===== src/rtl/mini_fu_arbiter.sv =====
// mini_fu_arbiter: round-robin arbiter feeding a two-stage pipeline around a shared 3-bit function unit
module mini_fu_arbiter #(
  parameter int NREQ = 4,
  parameter int IDW = 2
) (
  input  logic              clk,
  input  logic              rst,
  input  logic [NREQ-1:0]   req,
  input  logic [3*NREQ-1:0] op,
  output logic [NREQ-1:0]   ack,
  output logic              res_valid,
  input  logic              res_ready,
  output logic [IDW-1:0]    res_id,
  output logic [2:0]        res_data,
  output logic [15:0]       done_cnt
);
  logic s1_valid, found, adv, can_accept;
  logic [IDW-1:0] s1_id, ptr, gnt, idx;
  logic [2:0] s1_op, gnt_op;
  logic [NREQ-1:0][2:0] ops;
  function automatic logic [2:0] fu(input logic [2:0] a);
    return {(a[2] & a[1]) | (a[2] & a[0]) | (a[1] & a[0]), ^a, ~a[0]};
  endfunction
  assign ops = op;
  assign adv = !res_valid || res_ready;
  assign can_accept = !s1_valid || adv;
  // descending scan so the requester closest to ptr wins
  always_comb begin
    found = 1'b0;
    gnt = '0;
    gnt_op = '0;
    idx = '0;
    for (int k = NREQ - 1; k >= 0; k--) begin
      idx = IDW'((32'(ptr) + k) % NREQ);
      if (req[idx]) begin
        found = 1'b1;
        gnt = idx;
        gnt_op = ops[idx];
      end
    end
  end
  always_comb begin
    ack = '0;
    if (found && can_accept && !rst) ack[gnt] = 1'b1;
  end
  always_ff @(posedge clk or posedge rst) begin
    if (rst) begin
      s1_valid <= 1'b0;
      s1_id <= '0;
      s1_op <= '0;
      res_valid <= 1'b0;
      res_id <= '0;
      res_data <= '0;
      ptr <= '0;
      done_cnt <= '0;
    end else begin
      if (adv) begin
        res_valid <= s1_valid;
        res_id <= s1_id;
        res_data <= fu(s1_op);
      end
      if (can_accept) begin
        s1_valid <= found;
        if (found) begin
          s1_id <= gnt;
          s1_op <= gnt_op;
          ptr <= (32'(gnt) == NREQ - 1) ? '0 : gnt + 1'b1;
        end
      end
      if (res_valid && res_ready) done_cnt <= done_cnt + 16'd1;
    end
  end
endmodule

===== config.mk =====
export PLATFORM = asap7
export DESIGN_NAME = mini_fu_arbiter
export DESIGN_NICKNAME = d
export VERILOG_FILES = /design/src/rtl/mini_fu_arbiter.sv
export SDC_FILE = /design/constraint.sdc
export NUM_CORES = 1
export LEC_CHECK = 0
export BUFFER_PORTS_ARGS = -buffer_cell BUFx2_ASAP7_75t_R
export CAP_MARGIN = 40
export CORE_ASPECT_RATIO = 1.1
export CORE_MARGIN = 1
export CORE_UTILIZATION = 60
export CORNER = BC
export CTS_CLUSTER_DIAMETER = 8
export DETAILED_ROUTE_END_ITERATION = 12
export PLACE_DENSITY = 0.95
export RECOVER_POWER = 100
export SLEW_MARGIN = 20
export SYNTH_ARGS = -nofsm -noshare
export SYNTH_HDL_FRONTEND = slang
export SYNTH_SLANG_ARGS = --single-unit

===== constraint.sdc =====
# times in ps, capacitances in fF
create_clock -name clk -period 620 [get_ports clk]
set_clock_uncertainty 10 [all_clocks]
set_input_delay 31 -clock clk [delete_from_list [all_inputs] [get_ports clk]]
set_output_delay 31 -clock clk [all_outputs]
set_load 2 [all_outputs]

# Word level (Yosys, flattened, before mapping)
# Index checks and enable logic that the tools add are counted.
# Widths: inputs -> output; s select.
# totals
regBits	30
latch_bits	0
mem_bits_rw	0
rom_bits	0
input_bits	19
wordCells	69
n_memories	0
# classes
addsub	5
multipliers	0
n_div	0
magnitude_cmp	6
n_eq_ne	1
shifts	0
n_mux	32
n_bitwise	6
n_reduce_logical	11
# ops
op	count
$bmux 3 s2	4
$mux 3	8
$add 16x1->16 const B	1
$lt 2x3->1 const B	5
$mux 2	5
$mux 1	9
$bmux 1 s2	4
$add 2x1->2 const B	2
$add 2x2->2 const B	2
$logic_and 1x1->1	4
$mux 4	1
$and 1x1->1	3
$logic_not 1->1	3
$reduce_xor 3->1	1
$demux 1 s2	1
$eq 2x2->1 const B	1
$ge 2x1->1 const B	1
$logic_or 1x1->1	2
$or 1x1->1	2
$reduce_and 2->1	1
$not 1->1	1

# Depth between registers and ports, before layout
# Gate-level depths: netlist of run 1.
# depth
ltp_word	12
depth_mapped	7
mapped_depth_nobuf	6

# Least setup slack after synthesis of run 1
# No wires, ideal clock.
# synth_path
kind	flip-flop to flip-flop
startpoint	register done_cnt[2]
endpoint	register done_cnt[15]
setup_ps	15.3
arrival_time_ps	234.6
t_required_ps	594.7
path_slack_ps	360.1
path_stages_with_launch	7
period_less_slack_ps	259.9
path_cell_list	DFFASRHQNx1 -> OR4x1 -> OR5x1 -> OR5x1 -> OR5x1 -> NOR2x1 -> XNOR2x1
# synth_between
elab_chain_cells	1
# synth_lines
item	line_no	text
start, declared	15	output logic [15:0] done_cnt
start signal, assigned	70	if (res_valid && res_ready) done_cnt <= done_cnt + 16'd1;
$add 16x1->16	70	
# No other way between the ends.
# A chain may end at the register's enable or synchronous reset.

# Final worst setup path of run 1
# layout_path
startpoint	register ptr[0]
endpoint	output port ack[1]
# layout_between
elab_chain_cells	12
# layout_lines
item	line_no	text
start, declared	18	logic [IDW-1:0] s1_id, ptr, gnt, idx;
start signal, assigned	67	ptr <= (32'(gnt) == NREQ - 1) ? '0 : gnt + 1'b1;
$add 2x2->2	34	idx = IDW'((32'(ptr) + k) % NREQ);
$bmux 1 s2	35	if (req[idx]) begin
$mux 1 (implied by the code)	35	
$mux 2 (4 in a row)	35	
$lt 2x3->1 (implied by the code) / $ge 2x1->1 (equally long branches)	44	if (found && can_accept && !rst) ack[gnt] = 1'b1;
$logic_and 1x1->1 (implied by the code)	44	
$mux 1 (implied by the code)	44	
$demux 1 s2	44	
$mux 4 *	44	
end, declared	10	output logic [NREQ-1:0] ack,
# Mark *: on every way between the ends. The rest lies on a longest branch, timed or not. The select of a mux whose other input is x is not followed.

==> results.tsv, run 1 <==
stage	metric	value	unit
synthesis	simple-gate share of the synthesized area	0.261	
setup_path	worst-case reg-to-reg path depth	6	
finish	non-filler cells, final	364	
clock_tree	cts hold-fix bufs	1	
route	DRC viols	0	
timing	highest clock rate	2.72	GHz
timing	Setup violations, final	0	
finish	Nets	329	
global_routing	Total GRT Usage	0.0857	
timing	Tcrit/Tclk final	0.593	
clock_tree	Num CTS Buffers	5	
global_routing	largest net degree at the start of global routing	33	
floorplanning	Die Y	9.40	µm
setup_path	Startpoint Class	register	
clock_tree	root buffer cell	BUFx2	
power	Worst VDD drop	2.31	mV
clock_tree	CTS tree	done	
place	I/O Buffers	44	
synthesis	dominant cells by area after synthesis	DFFASRHQNx1 38%, NAND2x1 9.1%, INVx1 5.9%	
synthesis	Yosys reg bits	30	
synthesis	Synth Instances	237	
synthesis	Post-synth top flop	DFFASRHQNx1	
place	Post-Place Cells	355	
hold_path	Hold EP	s1_valid	
power	Leak	18.7	nW
setup_path	Crit Path Category	register to output port	
timing	Hold Fails Final Rpt	0	
route	wire per inst	1.48	µm
timing	Hold WS	9.39	ps
synthesis	post-synthesis xor/xnor area fraction	0.0595	
clock_tree	Clock Path Buffers	2	
timing	setup TNS	0	ps
floorplanning	FP Rows	27	
finish	share of layout cells above drive strength 1	0.339	
clock_tree	post_cts resized	0	
route	WL final	539	µm
timing	RSZ-0062 raised after global routing	false	
synthesis	Adder-Cell Fraction of Synth Area	0.00683	
global_routing	total gr overflow	0	
timing	min Tclk post-route	367	ps
setup_path	CP endpoint kind	output port	
route	vias per cell	6.26	
hold_path	worst hold path startpoint	res_ready	
clock_tree	depth of the CTS H-tree	2	
synthesis	distinct cell type count after synthesis	26	
floorplanning	chip width	8.73	µm
finish	most common cell after layout, fill and taps aside	BUFx2	
route	Detailed Routing Iterations Pass 1	2	
setup_path	Crit Reg-Reg Startpoint	ptr[0]	
finish	multi-input logic area	16.0	µm²
timing	Final Slew Violations	0	
synthesis	Yosys warning total	1	
route	via count	2279	
synthesis	Seq/Total Area, Yosys	0.380	
hold_path	Hold/Removal Path Class	primary input to register	
timing	Max-slew headroom	0.472	
synthesis	dominant cell type by area after synthesis	DFFASRHQNx1	
clock_tree	Clock Latency Late Sink	36	ps
route	remaining antenna violation count	0	
timing	slew at the pin closest to its max-slew limit	169	ps
global_routing	global-route wire length before repair	926	µm
run_status	status	complete, no violations	
synthesis	combinational family with the most area after synthesis	simple AND/OR/NAND/NOR gates	
route	Iteration-0 DRC Markers	66	
place	GP Congestion	0.544	
setup_path	Worst R2R Setup Slack	301	ps
clock_tree	Worst-path clk slew	22	ps
finish	most frequent cells in the layout	52 x BUFx2, 40 x INVx1, 31 x NAND2x1	
finish	number of fill cells	246	
finish	n_diodes	0	
global_routing	vias in the first global route	2181	
hold_path	worst hold stages	3	
clock_tree	clock sink count	30	
finish	Sequential Area	11.4	µm²
clock_tree	setup repair bufs after CTS	0	
power	Power Density	11300	mW/mm²
floorplanning	Core Area	48.8	µm²
synthesis	Syn Area/Cell	0.126	µm²
setup_path	Worst R2R End	s1_op[2]	
finish	Synth-to-Final Area Change	21.1	%
flow_run	maxcap violations	0	
floorplanning	# IOs	45	
synthesis	Synth Cell Area	29.9	µm²
place	dpl hpwl	433	µm
synthesis	post-synthesis compound-gate area fraction	0.208	
synthesis	top cell type's share of synthesized area	0.380	
setup_path	Data required, critical path	579	ps
floorplanning	die area	82.1	µm²
floorplanning	Initial Util	0.613	
synthesis	post-synthesis async set-or-reset flop share	1.00	
setup_path	CP Data Arrival Time	326	ps
setup_path	worst-path maximum fanout	32	
[area by class of cell]
class,instances,share of cell area
multi-input cells,156,0.442
flip-flops and latches,30,0.314
repair buffers,46,0.0926
inverters,40,0.0483
well taps,54,0.0435
tie cells,30,0.0362
clock buffers,8,0.0233
[cells in the mapped netlist, types with 2 or more instances]
library cell	instances
OR5x1	3
NAND2x1	31
BUFx2	10
OA211x2	6
OA21x2	16
INVx1	40
AO21x1	19
OAI21x1	5
OR3x1	11
AO221x1	2
AND3x1	2
NOR2x1	7
AND4x1	4
OAI22x1	3
AND2x2	14
OR2x2	5
AO22x1	5
DFFASRHQNx1	30
XNOR2x2	9
OR4x1	9
[worst max-delay path, cell delays in order, from the launching register on]
cell and delay (ps):
DFFASRHQNx1 112, INVx1 76, AO21x1 34, AOI21x1 19, INVx1 14, AND2x2 18, BUFx2 15
[registers in the layout, summed over array words and instances, names as in the netlist]
signal and flops:
done_cnt 16, ptr 2, res_data 3, res_id 2, res_valid 1, s1_id 2
s1_op 3, s1_valid 1
[worst max-delay path by stage]
stage                            from            to  slack (ps)  depth (start not counted)
final                          ptr[0]        ack[1]         253                          6
after global routing           ptr[0]        ack[1]         238                          6
after CTS                      ptr[0]        ack[1]         254                          6
after detailed placement       ptr[0]        ack[1]         297                          6
after global placement         ptr[0]        ack[1]         301                          6
after floorplan           done_cnt[2]  done_cnt[15]         360                          6
[report_power, final]
| part | total (mW) | switching, mW | internal, mW |
|---|---|---|---|
| logic | 0.212 | 0.0969 | 0.115 |
| registers | 0.144 | 0.0389 | 0.105 |
| clock network | 0.0546 | 0.0237 | 0.0309 |
| total | 0.411 | 0.160 | 0.251 |
[stage by stage]
| step | utilization | area [µm²] | setup slack [ps] | total power [mW] |
|---|---|---|---|---|
| detailed placement | 0.726 | 35.5 | 297 | 0.357 |
| global placement | 0.722 | 35.2 | 301 | 0.353 |
| global route | 0.742 | 36.2 | 238 | 0.426 |
| floorplan | - | 31.2 | 360 | 0.321 |
| finish | 0.742 | 36.2 | 253 | 0.411 |
| CTS | 0.745 | 36.4 | 254 | 0.412 |
[cell families after synthesis]
logic type,Yosys count
simple gates,86
buf+inv,50
xor+xnor,11
other cells,1
flops,30
compound gates,58
fa+ha+maj,1
[per-layer routing]
metal | up-vias | wire length (µm) | global-route usage
M1 | 894 | - | -
M2 | 1208 | 172 | 0.160
M3 | 151 | 291 | 0.197
M4 | 26 | 54 | 0.0300
M5 | 0 | 21 | 0.0278
M6 | 0 | 0 | 0
M7 | - | 0 | 0
Power figures use the tool's default switching activity.
==> run 2, diff against run 1 <==
--- a/config.mk
+++ b/config.mk
@@ -9,11 +9,11 @@
 export CAP_MARGIN = 40
 export CORE_ASPECT_RATIO = 1.1
 export CORE_MARGIN = 1
-export CORE_UTILIZATION = 60
+export CORE_UTILIZATION = 51
 export CORNER = BC
 export CTS_CLUSTER_DIAMETER = 8
 export DETAILED_ROUTE_END_ITERATION = 12
-export PLACE_DENSITY = 0.95
+export PLACE_DENSITY = 0.88
 export RECOVER_POWER = 100
 export SLEW_MARGIN = 20
 export SYNTH_ARGS = -nofsm -noshare
==> constraint.sdc (replaced) <==
# times in ps, capacitances in fF
create_clock -name clk -period 310 [get_ports clk]
set_clock_uncertainty 10 [all_clocks]
set_input_delay 15.5 -clock clk [delete_from_list [all_inputs] [get_ports clk]]
set_output_delay 15.5 -clock clk [all_outputs]
set_load 2 [all_outputs]
==> run 2 against run 1 <==
Non-clock buffer count rose by 3; cell count rose by 1.4%; clock power rose by 49%; setup slack got worse by 220 ps; count of clock-buffer cells in the layout fell by 2; critical path depth did not move; flip-flop and latch count did not move.
==> results.tsv, run 2 (synthesis results as in run 1) <==
stage	metric	value	unit	change
route	Iteration-0 DRC Markers	54		-18%
place	dpl hpwl	421	µm	-2.8%
setup_path	Crit Reg-Reg Startpoint	done_cnt[2]		
route	via count	2245		-1.5%
setup_path	Startpoint Class	register		
place	dpl cell area	35.6	µm²	+0.41%
setup_path	worst-case reg-to-reg path depth	6		unchanged
timing	Setup violations, final	0		unchanged
power	Power Density	21900	mW/mm²	+93%
finish	n_diodes	0		unchanged
setup_path	worst-path maximum fanout	6		-81%
timing	RSZ-0062 raised after global routing	false		
finish	Synth-to-Final Area Change	21.3	%	
route	remaining antenna violation count	0		unchanged
hold_path	Hold/Removal Path Class	primary input to register		
finish	most frequent cells in the layout	53 x BUFx2, 40 x INVx1, 31 x NAND2x1		
route	vias per cell	6.08		-2.8%
power	Cell Int Power	477	µW	+90%
clock_tree	Clock Path Buffers	2		unchanged
route	Max Used Layer	M5		
finish	Core Util, Final	0.640		-0.102
finish	number of fill cells	334		+36%
finish	multi-input logic area	16.0	µm²	unchanged
route	M3 WL post-DR	290	µm	-0.34%
floorplanning	chip width	9.30	µm	+6.5%
clock_tree	Num CTS Buffers	5		unchanged
timing	Hold Fails Final Rpt	0		unchanged
global_routing	global-route wire length before repair	929	µm	+0.32%
route	wire per inst	1.44	µm	-3.0%
power	sw power	317	µW	+98%
hold_path	worst hold stages	4		+1
timing	Final Slew Violations	0		unchanged
clock_tree	root buffer cell	BUFx2		
route	M2 WL	181	µm	+5.2%
finish	Design Area, Final	36.3	µm²	+0.12%
setup_path	CP endpoint kind	register		
route	WL final	530	µm	-1.7%
floorplanning	die area	93.3	µm²	+14%
timing	min Tclk post-route	274	ps	
place	I/O Buffers	44		unchanged
floorplanning	# IOs	45		unchanged
clock_tree	setup repair bufs after CTS	0		unchanged
clock_tree	CTS tree	done		
global_routing	Total GRT Usage	0.0752		-0.0105
finish	most common cell after layout, fill and taps aside	BUFx2		
power	Leak	18.5	nW	-0.66%
global_routing	largest net degree at the start of global routing	32		-3.0%
finish	number of flip-flops in the largest register	16		unchanged
route	M4 routed WL	39	µm	-28%
timing	slew at the pin closest to its max-slew limit	102	ps	-67.4 ps
finish	register name with the most flops	done_cnt		
clock_tree	post_cts resized	0		unchanged
setup_path	CP Data Arrival Time	286	ps	-41 ps
floorplanning	Core Area	56.7	µm²	+16%
timing	setup TNS	0	ps	unchanged
setup_path	Data required, critical path	322	ps	-257 ps
power	sw frac	0.399		+0.0106
global_routing	vias in the first global route	2160		-0.96%
route	DRC viols	0		unchanged
power	Worst VDD drop	3.83	mV	+65%
timing	Max-slew headroom	0.683		+0.211
timing	highest clock rate	3.65	GHz	
power	clock share of power	0.102		-0.031
place	GP Congestion	0.553		+1.5%
setup_path	Worst Setup SP	done_cnt[2]		
clock_tree	Worst-path clk slew	19	ps	-3 ps
route	Detailed Routing Iterations Pass 1	3		+1
hold_path	worst hold path startpoint	res_ready		
finish	share of layout cells above drive strength 1	0.341		+0.00213
setup_path	Crit Path Category	register to register		
clock_tree	Clock Latency Late Sink	36	ps	about the same
floorplanning	FP Rows	29		+7.4%
finish	Nets	332		+0.91%
floorplanning	Die Y	10.0	µm	+6.7%
timing	Hold WS	3.57	ps	-5.82 ps
timing	Tcrit/Tclk final	0.883		
clock_tree	clock sink count	30		unchanged
power	Sequential Power Share	0.323		-0.028
floorplanning	Initial Util	0.528		-0.0848
clock_tree	depth of the CTS H-tree	2		unchanged
run_status	status	complete, no violations		
global_routing	total gr overflow	0		unchanged
power	Combinational Power Share	0.575		+0.058
clock_tree	cts hold-fix bufs	2		+1
flow_run	maxcap violations	0		unchanged
finish	Sequential Area	11.4	µm²	unchanged
finish	Largest regs	done_cnt x16, res_data x3, s1_op x3		
-- run 2: cell count changes in the layout (fill, tap and decap cells not counted), sizes merged --
cell,before,now
BUF,54,55
-- run 2: layer usage --
| metal | GRT usage | vias up |
|---|---|---|
| M5 | 0.0248 | 0 |
| M6 | 0 | 0 |
| M3 | 0.163 | 118 |
| M4 | 0.0231 | 31 |
| M7 | 0 | - |
| M2 | 0.154 | 1198 |
| M1 | - | 898 |
-- run 2: path summary, 6_finish.rpt --
| check | to | slack [ps] |
|---|---|---|
| worst max-delay path | done_cnt[15] | 36 |
| worst min-delay path | s1_valid | 4 |
| worst max register to register | done_cnt[15] | 36 |
| worst min register to register | s1_op[2] | 28 |
| max in group asynchronous | res_data[2] | 254 |
| min in group asynchronous | ptr[1] | 11 |
-- run 2: power groups by stage --
stage / clock network [mW] / logic (mW) / registers, mW
floorplan: 0 / 0.385 / 0.257
global route: 0.0868 / 0.479 / 0.260
detailed placement: 0 / 0.455 / 0.260
global placement: 0 / 0.452 / 0.258
finish: 0.0813 / 0.456 / 0.256
CTS: 0.0808 / 0.457 / 0.256
-- run 2: cell type report --
type	count	share of cell area
Timing Repair Buffer	49	0.0989
Tap cell	58	0.0466
Clock buffer	6	0.0149
Sequential cell	30	0.314
Inverter	40	0.0483
Multi-Input combinational cell	156	0.441
Tie cell	30	0.0362
-- run 2: worst max-delay path, stage by stage (launching register included) --
cell	delay, ps
DFFASRHQNx1	54
OR4x1	29
OR5x1	47
OR5x1	46
OR5x1	43
NOR2x1	14
XNOR2x1	16
-- run 2: per-stage QoR --
step	power (mW)	setup slack, ps	std cells
final	0.793	36.2	369
after global routing	0.825	28.8	369
after global placement	0.710	45.1	361
after floorplan	0.642	50.1	266
after CTS	0.794	37.7	369
after detailed placement	0.716	41.3	361
==> run 3, diff against run 2 <==
--- a/config.mk
+++ b/config.mk
@@ -13,7 +13,7 @@
 export CORNER = BC
 export CTS_CLUSTER_DIAMETER = 8
 export DETAILED_ROUTE_END_ITERATION = 12
-export PLACE_DENSITY = 0.88
+export PLACE_DENSITY = 0.78
 export RECOVER_POWER = 100
 export SLEW_MARGIN = 20
 export SYNTH_ARGS = -nofsm -noshare
==> run 3 against run 2 <==
Via count decreased by 0.85%; count of clock-buffer cells in the layout increased by 2; non-clock buffer count unchanged; global-route usage decreased by 0.087 points; critical path type unchanged; largest cell class unchanged; highest routed layer unchanged.
==> results.tsv, run 3 (synthesis results as in run 1) <==
stage	metric	value	unit	change
setup_path	CP endpoint kind	register		
clock_tree	post_cts resized	0		unchanged
route	DRC viols	0		unchanged
route	wire per inst	1.47	µm	+2.5%
route	Detailed Routing Iterations Pass 1	3		unchanged
clock_tree	Worst-path clk slew	21	ps	about the same
finish	share of layout cells above drive strength 1	0.345		+0.00421
flow_run	maxcap violations	0		unchanged
timing	RSZ-0062 raised after global routing	false		
timing	setup TNS	0	ps	unchanged
power	total power	822	µW	+3.7%
setup_path	Startpoint Class	register		
clock_tree	Clock Latency Late Sink	37	ps	about the same
timing	Hold Fails Final Rpt	0		unchanged
setup_path	worst-case reg-to-reg path depth	6		unchanged
setup_path	Worst Setup SP	done_cnt[2]		
route	WL final	546	µm	+3.0%
global_routing	vias in the first global route	2050		-5.1%
timing	Final WS setup	33.6	ps	-2.58 ps
power	Power Density	22500	mW/mm²	+2.8%
floorplanning	FP Rows	29		unchanged
clock_tree	CTS tree	done		
route	Iteration-0 DRC Markers	34		-37%
floorplanning	# IOs	45		unchanged
setup_path	Worst R2R End	done_cnt[15]		
hold_path	worst hold path startpoint	res_ready		
place	I/O Buffers	44		unchanged
timing	highest clock rate	3.62	GHz	-0.93%
floorplanning	die area	93.3	µm²	unchanged
clock_tree	Num CTS Buffers	5		unchanged
setup_path	Crit Path Category	register to register		
setup_path	Worst R2R Setup Slack	34	ps	-3 ps
clock_tree	root buffer cell	BUFx2		
finish	Nets	332		unchanged
finish	number of flip-flops in the largest register	16		unchanged
finish	Core Util, Final	0.645		+0.00540
finish	number of fill cells	346		+3.6%
finish	most common cell after layout, fill and taps aside	BUFx2		
clock_tree	clock sink count	30		unchanged
clock_tree	depth of the CTS H-tree	2		unchanged
setup_path	Crit Reg-Reg Startpoint	done_cnt[2]		
finish	Largest regs	done_cnt x16, res_data x3, s1_op x3		
floorplanning	Die Y	10.0	µm	unchanged
timing	Max-slew headroom	0.664		-0.0188
power	Leak	18.8	nW	+1.5%
global_routing	largest net degree at the start of global routing	32		unchanged
place	pre-CTS WS	38.9	ps	-2.46 ps
hold_path	worst hold stages	4		unchanged
finish	Sequential Area	11.4	µm²	unchanged
route	vias per cell	6.00		-1.4%
setup_path	CP Data Arrival Time	289	ps	+3 ps
global_routing	Total GRT Usage	0.0744		-0.000869
finish	Synth-to-Final Area Change	22.3	%	
route	via count	2226		-0.85%
timing	Final Slew Violations	0		unchanged
timing	slew at the pin closest to its max-slew limit	108	ps	+6.03 ps
setup_path	worst-path maximum fanout	6		unchanged
finish	multi-input logic area	16.0	µm²	unchanged
hold_path	Hold/Removal Path Class	primary input to register		
run_status	status	complete, no violations		
timing	Tcrit/Tclk final	0.892		+0.00834
power	Worst VDD drop	3.89	mV	+1.7%
place	GP Congestion	0.536		-3.0%
finish	register name with the most flops	done_cnt		
global_routing	global-route wire length before repair	908	µm	-2.3%
place	dpl hpwl	427	µm	+1.5%
floorplanning	chip width	9.30	µm	unchanged
hold_path	Hold EP	s1_valid		
finish	most frequent cells in the layout	54 x BUFx2, 40 x INVx1, 31 x NAND2x1		
finish	n_diodes	0		unchanged
route	remaining antenna violation count	0		unchanged
floorplanning	Initial Util	0.528		unchanged
clock_tree	Clock Path Buffers	2		unchanged
timing	min Tclk post-route	276	ps	+2.58 ps
floorplanning	Core Area	56.7	µm²	unchanged
timing	Setup violations, final	0		unchanged
setup_path	Data required, critical path	323	ps	about the same
global_routing	total gr overflow	0		unchanged
==> run 3: how the worst max path moves through the flow <==
stage                     slack [ps]            to  cells past startpoint
after floorplan                   50  done_cnt[15]                      6
after global placement            45  done_cnt[15]                      6
after detailed placement          39  done_cnt[15]                      6
after CTS                         35  done_cnt[15]                      6
after global routing              29  done_cnt[15]                      6
final                             34  done_cnt[15]                      6
==> run 3: worst max-delay path: stages, from the launching register on <==
cell and delay [ps]:
DFFASRHQNx1 53, OR4x1 30, OR5x1 47, OR5x1 46
OR5x1 44, NOR2x1 14, XNOR2x1 17
==> run 3: routing by layer <==
layer	track usage	wire, µm
M3	0.158	286
M2	0.151	199
M7	0	0
M4	0.0231	35
M5	0.0299	24
M6	0	0
==> run 3: layout make-up <==
type,count,area share
flip-flops and latches,30,0.311
inverters,40,0.0478
repair buffers,49,0.0981
tie cells,30,0.0359
well taps,58,0.0463
clock buffers,8,0.0231
multi-input cells,156,0.438
==> run 3: what timing repair did <==
action                     CTS  global route
hold buffers                 2             0
hold endpoints to repair    33             0
setup endpoints to repair    0             0
setup buffers                0             0
==> run 3: where the power goes <==
group | internal (mW) | switching [mW]
combinational | 0.230 | 0.226
clock | 0.0618 | 0.0491
sequential | 0.210 | 0.0451
==> run 3: stage by stage <==
stage | instances | cell area (µm²) | hold WS [ps]
finish | 371 | 36.6 | 3.41
global route | 371 | 36.6 | 2.06
global placement | 361 | 35.6 | 28.7
CTS | 371 | 36.6 | 1.32
detailed placement | 361 | 35.6 | 28.8
floorplan | 266 | 31.2 | 13.5
